<file path="src/rtl/imem_port_arbiter.sv">
// Two-port arbiter sharing one single-ported instruction memory
// between the fetch unit and the loader/debug port.
module imem_port_arbiter #(
    parameter int unsigned STARVE_MAX = 4
) (
    input  logic        clk,
    input  logic        rst,
    input  logic        fetch_req,
    input  logic [31:0] fetch_addr,
    output logic        fetch_gnt,
    output logic        fetch_rvalid,
    output logic [31:0] fetch_rdata,
    input  logic        load_req,
    input  logic        load_we,
    input  logic [31:0] load_addr,
    input  logic [31:0] load_wdata,
    output logic        load_gnt,
    output logic        load_rvalid,
    output logic [31:0] load_rdata,
    output logic        addr_err,
    output logic        mem_en,
    output logic        mem_we,
    output logic [9:0]  mem_addr,
    output logic [31:0] mem_wdata,
    input  logic [31:0] mem_rdata
);

    typedef enum logic [1:0] {
        OWN_NONE,
        OWN_FETCH,
        OWN_LOAD_RD
    } owner_t;

    owner_t     owner_q, owner_d;
    logic [3:0] starve_q, starve_d;
    logic       err_q, err_d;
    logic       force_fetch;
    logic       unused_bits;

    // Upper address bits are dropped: the memory aliases every 4 KiB.
    assign unused_bits = ^{fetch_addr[31:12], load_addr[31:12]};

    always_ff @(posedge clk) begin
        if (rst) begin
            owner_q  <= OWN_NONE;
            starve_q <= 4'd0;
            err_q    <= 1'b0;
        end else begin
            owner_q  <= owner_d;
            starve_q <= starve_d;
            err_q    <= err_d;
        end
    end

    always_comb begin
        force_fetch = fetch_req && (starve_q == 4'(STARVE_MAX));
        load_gnt    = !rst && load_req && !force_fetch;
        fetch_gnt   = !rst && fetch_req && !load_gnt;

        mem_en    = fetch_gnt | load_gnt;
        mem_we    = load_gnt & load_we;
        mem_wdata = load_wdata;
        mem_addr  = load_gnt ? load_addr[11:2] : fetch_addr[11:2];

        owner_d = OWN_NONE;
        unique case (1'b1)
            fetch_gnt:             owner_d = OWN_FETCH;
            load_gnt && !load_we:  owner_d = OWN_LOAD_RD;
            default:               owner_d = OWN_NONE;
        endcase

        // Count loader wins only while fetch is actually waiting.
        starve_d = starve_q;
        if (fetch_gnt || !fetch_req) begin
            starve_d = 4'd0;
        end else if (load_gnt) begin
            starve_d = starve_q + 4'd1;
        end

        err_d = (fetch_gnt && (fetch_addr[1:0] != 2'b00))
              || (load_gnt && (load_addr[1:0] != 2'b00));

        // Reset in the response cycle kills any pending read return.
        fetch_rvalid = !rst && (owner_q == OWN_FETCH);
        load_rvalid  = !rst && (owner_q == OWN_LOAD_RD);
        fetch_rdata  = fetch_rvalid ? mem_rdata : 32'd0;
        load_rdata   = load_rvalid ? mem_rdata : 32'd0;
        addr_err     = !rst && err_q;
    end

endmodule

</file>
<file path="config.mk">
export PLATFORM = asap7
export DESIGN_NAME = imem_port_arbiter
export DESIGN_NICKNAME = d
export VERILOG_FILES = /design/src/rtl/imem_port_arbiter.sv
export SDC_FILE = /design/constraint.sdc
export NUM_CORES = 1
export LEC_CHECK = 0
export BUFFER_PORTS_ARGS = -buffer_cell BUFx4_ASAP7_75t_R
export CORE_ASPECT_RATIO = 1.75
export CORE_MARGIN = 1
export CORE_UTILIZATION = 34
export CORNER = TC
export DETAILED_ROUTE_END_ITERATION = 10
export GPL_ROUTABILITY_DRIVEN = 0
export PLACE_DENSITY = 0.95
export REMOVE_ABC_BUFFERS = 1
export SLEW_MARGIN = 20
export SYNTH_ARGS = -nofsm -noshare
export SYNTH_HDL_FRONTEND = slang
export SYNTH_SLANG_ARGS = --single-unit
</file>
<file path="constraint.sdc">
# times in ps, capacitances in fF
create_clock -name clk -period 488 [get_ports clk]
set_input_delay 73.2 -clock clk [delete_from_list [all_inputs] [get_ports clk]]
set_output_delay 73.2 -clock clk [all_outputs]
set_load 2 [all_outputs]
</file>
## Word-level counts from Yosys, hierarchy flattened

Cells that the tools add are included.

| word-level totals | value |
|---|---|
| register bits | 7 |
| latch bits | 0 |
| RAM bits | 0 |
| memory bits (read-only) | 0 |
| bits of input ports | 133 |
| output and inout bits | 113 |
| word-level logic and storage cells | 34 |
| memories | 0 |

| operators by class | value |
|---|---|
| $add $sub $neg | 1 |
| multiply operators | 0 |
| div/mod/pow operators | 0 |
| $lt $le $gt $ge | 0 |
| eq/ne operators | 3 |
| shift operators | 0 |
| muxes and demuxes | 4 |
| bitwise operators | 2 |
| reduce and logical (&&, ||, !) cells | 21 |

Operators with widths:

| cell | number |
|---|---|
| two-way mux 32 bit | 2 |
| logical AND 1 bit | 11 |
| two-way mux 10 bit | 1 |
| zero test 1 bit | 5 |
| adder 4 x 1 -> 4 bit, second input constant | 1 |
| equality test 4 x 3 -> 1 bit, second input constant | 1 |
| one-hot mux 2 bit (2 select lines) | 1 |
| nonzero test 2 bit | 2 |
| equality test 2 x 1 -> 1 bit, second input constant | 1 |
| equality test 2 bit, second input constant | 1 |
| logical OR 1 bit | 2 |
| OR reduction 2 bit | 1 |
| AND 1 bit | 1 |
| bitwise OR 1 bit | 1 |

## Depth between registers and ports, before layout

Gate-level depths: netlist of run 1.

| depth | value |
|---|---|
| depth in word-level cells | 8 |
| mapped depth | 4 |
| depth with buffers taken out | 3 |

## Least setup slack after synthesis of run 1

Ideal clock, no wire load.

| timing | value |
|---|---|
| path type | register to output |
| from | register starve_q[0] |
| to | output mem_addr[2] |
| arrival | 184.0 ps |
| data required time | 414.8 ps |
| slack | 230.8 ps |
| cell stages (with the launch flop) | 5 |
| path buffers | 1 |
| path through | DFFHQNx1 AND2x4 NAND3x2 BUFx12f AO211x2 |

| on the way | value |
|---|---|
| cells in the longest elaborated chain, start to end | 5 |

RTL lines:

| what | line | RTL |
|---|---|---|
| from (decl) | 35 | `logic [3:0] starve_q, starve_d;` |
| from (signal assigned) | 50 | `starve_q <= starve_d;` |
| equality test 4 x 3 -> 1 bit | 56 | `force_fetch = fetch_req && (starve_q == 4'(STARVE_MAX));` |
| logical AND 1 bit | 56 |  |
| zero test 1 bit | 57 | `load_gnt = !rst && load_req && !force_fetch;` |
| logical AND 1 bit | 57 |  |
| two-way mux 10 bit | 63 | `mem_addr = load_gnt ? load_addr[11:2] : fetch_addr[11:2];` |
| to (decl) | 23 | `output logic [9:0] mem_addr,` |

Every way passes these cells.

## Worst setup path in the final report of run 1

| timing | value |
|---|---|
| from | register starve_q[0] |
| to | output mem_addr[0] |

The elaborated chain is that of the path after synthesis.

==> results of run 1 <==
[flip-flops by register name (all words and copies together) (netlist names)]
register,cells
starve_q,4
err_q,1
owner_q,2
[stage by stage]
step                util, %  worst slack (ps)
global placement       56.9               153
detailed placement     56.9               152
floorplan                 -               221
finish                 57.4               137
CTS                    57.4               139
global route           57.4               129
[layer usage]
layer  GRT usage, %  up-vias  share of wire [%]
M7             3.87        -                4.6
M6                0        8                  0
M5             9.52       10                 17
M4             5.14      127                 16
M3             14.6      178                 35
M2             15.2      940                 27
M1                -      799                  -
[layout make-up]
type	count	area, um2	area share [%]
Sequential cell	7	2.04	6.10
Multi-Input combinational cell	131	14.3	42.7
Clock buffer	4	0.292	0.872
Inverter	6	0.292	0.872
Timing Repair Buffer	141	14.4	43.0
Tap cell	74	2.16	6.45
[kinds of logic after synthesis]
logic type | after synthesis | synth area share (%)
DFF | 7 | 9.99
xor gates and xnor gates | 2 | 1.57
and+or+nand+nor | 101 | 46.8
buffers and inverters | 52 | 20.1
AOI/OAI and AO/OA | 28 | 21.5
[power groups by stage]
| stage | Combinational [mW] | Clock [mW] | Sequential, mW |
|---|---|---|---|
| floorplan | 0.0175 | 0 | 0.0186 |
| global placement | 0.0435 | 0 | 0.0186 |
| detailed placement | 0.0440 | 0 | 0.0186 |
| CTS | 0.0440 | 0.0149 | 0.0181 |
| global route | 0.0455 | 0.0157 | 0.0181 |
| finish | 0.0437 | 0.0147 | 0.0181 |
[tightest hold or removal path: stages]
cell and delay, ps:
BUFx4 20, INVx1 6, AND3x1 14
[Yosys cell counts]
| cell | number | share of area [%] |
|---|---|---|
| AND2x2 | 66 | 28 |
| AND3x1 | 15 | 6.4 |
| NAND2x1 | 1 | 0.43 |
| OR3x1 | 1 | 0.43 |
| AO32x1 | 1 | 0.57 |
| OA211x2 | 2 | 1.1 |
| INVx2 | 2 | 0.57 |
| BUFx12f | 1 | 1.3 |
| BUFx6f | 2 | 1.4 |
| AND4x1 | 10 | 5.0 |
| BUFx4 | 1 | 0.50 |
| DFFHQNx1 | 7 | 10 |
| AO211x2 | 11 | 13 |
| AND5x1 | 1 | 0.57 |
| AND2x4 | 2 | 1.4 |
| BUFx3 | 4 | 1.7 |
| AOI21x1 | 2 | 1.1 |
| AND3x4 | 2 | 2.0 |
| OA21x2 | 11 | 5.5 |
| OAI21x1 | 1 | 0.57 |
| BUFx2 | 37 | 13 |
| XOR2x2 | 2 | 1.6 |
| BUFx4f | 1 | 0.57 |
| NAND3x2 | 1 | 1.4 |
| INVx1 | 4 | 0.86 |
| NOR2x1 | 1 | 0.43 |
| OR2x2 | 1 | 0.43 |
[final timing paths]
kind,startpoint,to,slack (ps)
worst max-delay path,starve_q[0],mem_addr[0],137
worst min-delay path,load_we,owner_q[1],62
worst min register to register,starve_q[2],starve_q[2],85
worst max register to register,starve_q[0],starve_q[2],256
==> impl_metrics.tcl, run 1 <==
set metrics [dict create \
    slowest_delay_ps 70 \
    power_frac_comb_pct 57.2 \
    clk_path_buf_depth 2 \
    track_usage_pct 9.30 \
    hold_class "input port to flip-flop" \
    route.vias.total 2062 \
    die_area_um2 96.3 \
    drt_wl_total_um 766 \
    wire_per_inst_um 2.11 \
    hold_buffers 0 \
    wl_m3_um 266 \
    layout_common_cells "BUFx4 (141), AND2x2 (66), AND3x1 (15), OA21x2 (11), AO211x2 (11)" \
    critical_path_cell_count 4 \
    drv_cap 0 \
    row_count 37 \
    startpoint_type "flip-flop" \
    drtPass1Iterations 2 \
    switching_power_mw 0.0227 \
    setup_viol 0 \
    cpLargestDelayFamily "simple AND/OR/NAND/NOR gates" \
    drive_gt1_share_pct 84.8 \
    synth_cells 190 \
    grt_pass1_wl_mm 1.11 \
    dpl.hpwl_um 658 \
    status "completed" \
    clockRootBuffer "BUFx2" \
    reg2reg_depth 3 \
    die_h_um 12.3 \
    drc 0 \
    powerDensity_nw_per_um2 2290 \
    power.internal_mw 0.0537 \
    endpoint_kind "primary output" \
    crit_required_ps 415 \
    clock-sinks 7 \
    critPathKind "flip-flop to primary output" \
    fin_cells 363 \
    place_area_um2 33.2 \
    vdd_drop_max_mv 1.19 \
    synth_area_um2 20.4 \
    crit_buf_inv 1 \
    crit_arrival_ps 278 \
    avgSynthCellArea_um2 0.108 \
    hold_viol 0 \
    vias_per_cell 5.68 \
    drv_slew 0 \
    fill_cells 319 \
    fin_crit_ps 351 \
    syn_to_final_growth_pct 63.7 \
    fin_tns_setup_ps 0 \
    grt_max_degree 34 \
    initial_core_util_pct 35.1 \
    pwr-share-seq_pct 23.7 \
    core_um2 58.3 \
    numCtsBuffers 3 \
    crit_fanout 18 \
    pin_count 246 \
    clkTransAtPathRegs_ps 15 \
    port_buffers 141 \
    hold_depth 3 \
    synthDistinctLibCells 27 \
    synth-seq-cells 7 \
    drtIter0Drc 49 \
    final_common_cell "BUFx4" \
    fin_crit_sh_pct 71.9 \
    tritoncts "built" \
    final_cell_area_um2 33.4 \
    critical_path.cell_chain "AND2x4 > NAND3x2 > AO211x2 > BUFx4" \
    max_freq_ghz 2.85 \
    clkPwrFrac_pct 19.2 \
    swShare_pct 29.7 \
    clock_latency_ps 38 \
    holdWs_ps 62.1 \
    rsz0062_at_grt "false" \
    ys_seq_area_share_pct 9.99 \
    cp_slowest_cell "DFFHQNx1" \
    cts-resized-gates 0 \
    finalClockSkew_ps 2.01 \
    grt-ovfl-total 0 \
    fin_nets 423 \
    m2Wirelength_um 206 \
    slew_headroom_pct 71.5 \
    dp.cells 359 \
    ant_nets 0 \
    p_total_mw 0.0765 \
    wl_m4_um 123 \
    fp.dieW_um 7.86 \
    cts_setup_buffers 0 \
    cts_max_level 1 \
    tightest_slew_ps 91.1 \
    p_leak_nw 40.7 \
    ys_warn_count 1 \
    grt_pass1_vias 2138 \
    num_antenna_cells 0 \
]
No activity file was read; power rests on OpenSTA's default activity.
==> inputs of run 2 (changes only) <==
- CORE_UTILIZATION: 34 -> 32
- PLACE_DENSITY: 0.95 -> 0.91
- clock period: 488 -> 340 ps (I/O delays scaled with it)
==> run 2 against run 1 <==
  * Hold slack got worse by 21 ps
  * First-iteration DRC count decreased by 45%
  * Core utilization decreased by 2.9 points
  * Largest power group unchanged
  * Clock skew increased by 0.46 ps
  * Critical path type unchanged
  * Critical path depth unchanged
  * Clock-buffer cell count unchanged
==> impl_metrics.tcl, run 2 (synthesis gave the netlist of run 1 again) <==
set metrics [dict create \
    status "completed" \
    r2r_slack_ps 109 \
    ant_nets 0 \
    fin_tns_setup_ps 0 \
    drv_slew 0 \
    endpoint_kind "primary output" \
    clockRootBuffer "BUFx2" \
    final_util_pct 54.5 \
    cts-resized-gates 0 \
    hold_depth 3 \
    crit_required_ps 289 \
    cts_setup_buffers 0 \
    r2r-end "starve_q[2]" \
    tritoncts "built" \
    clock-sinks 7 \
    fin_crit_sh_pct 96.3 \
    clock_latency_ps 37 \
    critPathKind "flip-flop to primary output" \
    drv_cap 0 \
    slew_headroom_pct 71.8 \
    die_h_um 12.6 \
    powerDensity_nw_per_um2 3270 \
    reg2reg_depth 3 \
    drive_gt1_share_pct 84.8 \
    crit_arrival_ps 276 \
    num_antenna_cells 0 \
    holdWs_ps 41.5 \
    fin_nets 423 \
    route.vias.total 2089 \
    fin_cells 365 \
    cts_max_level 1 \
    dpl.hpwl_um 676 \
    hp-start "load_we" \
    grt_pass1_vias 2187 \
    die_area_um2 101 \
    initial_core_util_pct 33.2 \
    holdPathEnd "owner_q[1]" \
    clk_path_buf_depth 2 \
    place_area_um2 33.2 \
    fin_crit_ps 327 \
    crit_fanout 18 \
    final_cell_area_um2 33.5 \
    dp_slack_ps 49.1 \
    syn_to_final_growth_pct 64.0 \
    hold_viol 0 \
    fp.dieW_um 8.04 \
    numCtsBuffers 3 \
    wire_per_inst_um 2.12 \
    grt_pass1_wl_mm 1.14 \
    grt_max_degree 34 \
    reg2reg_from "starve_q[0]" \
    grt-ovfl-total 0 \
    layout_common_cells "BUFx4 (141), AND2x2 (66), AND3x1 (15), OA21x2 (11), AO211x2 (11)" \
    vdd_drop_max_mv 0.869 \
    core_um2 61.5 \
    regMostFlops "starve_q" \
    startpoint_type "flip-flop" \
    tightest_slew_ps 90.4 \
    row_count 38 \
    drt_wl_total_um 773 \
    port_buffers 141 \
    final_common_cell "BUFx4" \
    largest_reg_flops 4 \
    finalClockSkew_ps 2.47 \
    rsz0062_at_grt "false" \
    hold_buffers 0 \
    setup_viol 0 \
    dp.cells 361 \
    p_total_mw 0.110 \
    track_usage_pct 8.99 \
    vias_per_cell 5.72 \
    p_leak_nw 40.7 \
    drc 0 \
    max_freq_ghz 3.05 \
    drtIter0Drc 27 \
    finalWorstSetupSlack_ps 12.6 \
    clkTransAtPathRegs_ps 16 \
    top_regs "starve_q x4, owner_q x2, err_q x1" \
    hold_class "input port to flip-flop" \
    pin_count 246 \
    drtPass1Iterations 2 \
]
run 2: cell counts in the layout (fill, tap and decap cells not counted):
No cell type changed its count.
run 2: worst max-delay path by stage:
| stage | slack, ps | startpoint | end |
|---|---|---|---|
| 2_1_floorplan | 95 | starve_q[0] | mem_addr[0] |
| 5_1_grt | 0.8 | starve_q[0] | mem_addr[8] |
| 3_3_place_gp | 49 | rst | fetch_rdata[4] |
| 4_1_cts | 13 | starve_q[0] | mem_addr[8] |
| 3_5_place_dp | 49 | rst | fetch_rdata[26] |
| 6_report | 13 | starve_q[0] | mem_addr[9] |
run 2: area by class of cell:
class                      count  area, um2
timing repair buffer         141       14.4
inverter                       6      0.292
multi-input combinational    131       14.3
sequential                     7       2.04
tap                           76       2.22
clock buffer                   4      0.292
fill                         312       28.0
run 2: metal layers:
layer	wire [um]	part of all wire [%]	up-vias	track usage [%]
M7	43	5.6	-	4.48
M1	-	-	799	-
M5	121	16	18	8.65
M6	2	0.26	16	0
M3	288	37	187	14.7
M4	117	15	141	5.79
M2	199	26	928	13.4
run 2: critical path, stage by stage (launching register included):
cell and delay, ps:
DFFHQNx1 70, AND2x4 40, NAND3x2 53, AO211x2 48, BUFx4 25
run 2: power by group:
group          switching [mW]  internal (mW)  total [mW]
combinational          0.0227         0.0400      0.0627
sequential           0.000666         0.0253      0.0260
clock                 0.00904         0.0118      0.0209
total                  0.0324         0.0771       0.110
==> inputs of run 3 (changes only) <==
- PLACE_DENSITY: 0.91 -> 0.84
==> run 3 against run 2 <==
  * Design area is the same
  * Largest cell class unchanged
  * Combinational power is essentially flat
  * Critical path depth is the same
  * Critical path type unchanged
  * Core utilization is the same
  * Sequential power is essentially flat
==> impl_metrics.tcl, run 3 (synthesis gave the netlist of run 1 again) <==
set metrics [dict create \
    crit_fanout 18 \
    drv_cap 0 \
    endpoint_kind "primary output" \
    hold_buffers 0 \
    hp-start "load_we" \
    ant_nets 0 \
    track_usage_pct 8.94 \
    clkTransAtPathRegs_ps 16 \
    reg2reg_from "starve_q[0]" \
    largest_reg_flops 4 \
    final_cell_area_um2 33.5 \
    startpoint_type "flip-flop" \
    dp.cells 361 \
    cpLargestDelayFamily "simple AND/OR/NAND/NOR gates" \
    p_leak_nw 40.7 \
    route.vias.total 2122 \
    syn_to_final_growth_pct 64.0 \
    drive_gt1_share_pct 84.8 \
    slowest_delay_ps 71 \
    slew_headroom_pct 71.7 \
    core_um2 61.5 \
    clockRootBuffer "BUFx2" \
    reg2reg_depth 3 \
    holdPathEnd "owner_q[1]" \
    drtPass1Iterations 2 \
    grt_pass1_vias 2215 \
    setup_viol 0 \
    drtIter0Drc 36 \
    powerDensity_nw_per_um2 3280 \
    cts_max_level 1 \
    max_freq_ghz 3.03 \
    tightest_slew_ps 90.5 \
    crit_buf_inv 1 \
    fin_crit_sh_pct 97.1 \
    cts_setup_buffers 0 \
    critical_path.cell_chain "AND2x4 > NAND3x2 > AO211x2 > BUFx4" \
    place_area_um2 33.2 \
    r2r_slack_ps 106 \
    port_buffers 141 \
    final_common_cell "BUFx4" \
    r2r-end "starve_q[2]" \
    cp_slowest_cell "DFFHQNx1" \
    dpl.hpwl_um 646 \
    crit_arrival_ps 279 \
    vdd_drop_max_mv 0.799 \
    clock-sinks 7 \
    regMostFlops "starve_q" \
    crit_required_ps 289 \
    vias_per_cell 5.81 \
    num_antenna_cells 0 \
    fin_nets 423 \
    grt-ovfl-total 0 \
    drc 0 \
    hold_viol 0 \
    top_regs "starve_q x4, owner_q x2, err_q x1" \
    row_count 38 \
    hold_class "input port to flip-flop" \
    tritoncts "built" \
    clock_latency_ps 38 \
    critPathKind "flip-flop to primary output" \
    hold_depth 3 \
    die_area_um2 101 \
    grt_max_degree 34 \
    drt_wl_total_um 769 \
    clk_path_buf_depth 2 \
    fin_cells 365 \
    drv_slew 0 \
    fill_cells 341 \
    rsz0062_at_grt "false" \
    initial_core_util_pct 33.2 \
    status "completed" \
    cts-resized-gates 0 \
    numCtsBuffers 3 \
    fin_tns_setup_ps 0 \
    fin_crit_ps 330 \
    finalClockSkew_ps 2.40 \
    wire_per_inst_um 2.11 \
    die_h_um 12.6 \
    grt_pass1_wl_mm 1.13 \
    fp.dieW_um 8.04 \
    pin_count 246 \
    layout_common_cells "BUFx4 (141), AND2x2 (66), AND3x1 (15), OA21x2 (11), AO211x2 (11)" \
]
run 3: routing by layer:
metal	global-route usage (%)	up-vias	routed length, um
M6	0	14	2
M3	13.7	196	263
M1	-	799	-
M5	8.73	16	121
M2	14.8	965	227
M4	5.39	132	112
M7	4.15	-	41
run 3: cell type report:
| type | instances | area [um2] | share of cell area (%) |
|---|---|---|---|
| inverters | 6 | 0.292 | 0.870 |
| clock buffers | 4 | 0.292 | 0.870 |
| flip-flops and latches | 7 | 2.04 | 6.09 |
| well taps | 76 | 2.22 | 6.61 |
| multi-input cells | 131 | 14.3 | 42.6 |
| repair buffers | 141 | 14.4 | 43.0 |
run 3: per-stage QoR:
step                util (%)  total power, mW  worst slack, ps  hold WS (ps)
global placement        54.0           0.0893             47.8          79.9
CTS                     54.5            0.111             10.9          38.1
floorplan                  -           0.0517             95.4          52.9
detailed placement      54.0           0.0898             47.7          81.2
global route            54.5            0.114            0.852          39.0
finish                  54.5            0.110             9.77          38.6
run 3: how the worst max path moves through the flow:
stage | from | to | slack [ps] | cells past startpoint
global route | starve_q[0] | mem_addr[0] | 0.9 | 4
detailed placement | rst | fetch_rdata[15] | 48 | 5
global placement | rst | fetch_rdata[15] | 48 | 5
floorplan | starve_q[0] | mem_addr[0] | 95 | 3
CTS | starve_q[0] | mem_addr[0] | 11 | 4
finish | starve_q[0] | mem_addr[8] | 10 | 4
run 3: worst min-delay path, stage by stage:
cell and delay [ps]:
BUFx4 20, INVx1 6, AND3x1 13
run 3: where the power goes:
group	internal, mW	switching (mW)	leakage, nW
Sequential	0.0253	0.000677	1.56
Clock	0.0118	0.00939	0.273
Combinational	0.0400	0.0228	38.9
Total	0.0771	0.0328	40.7
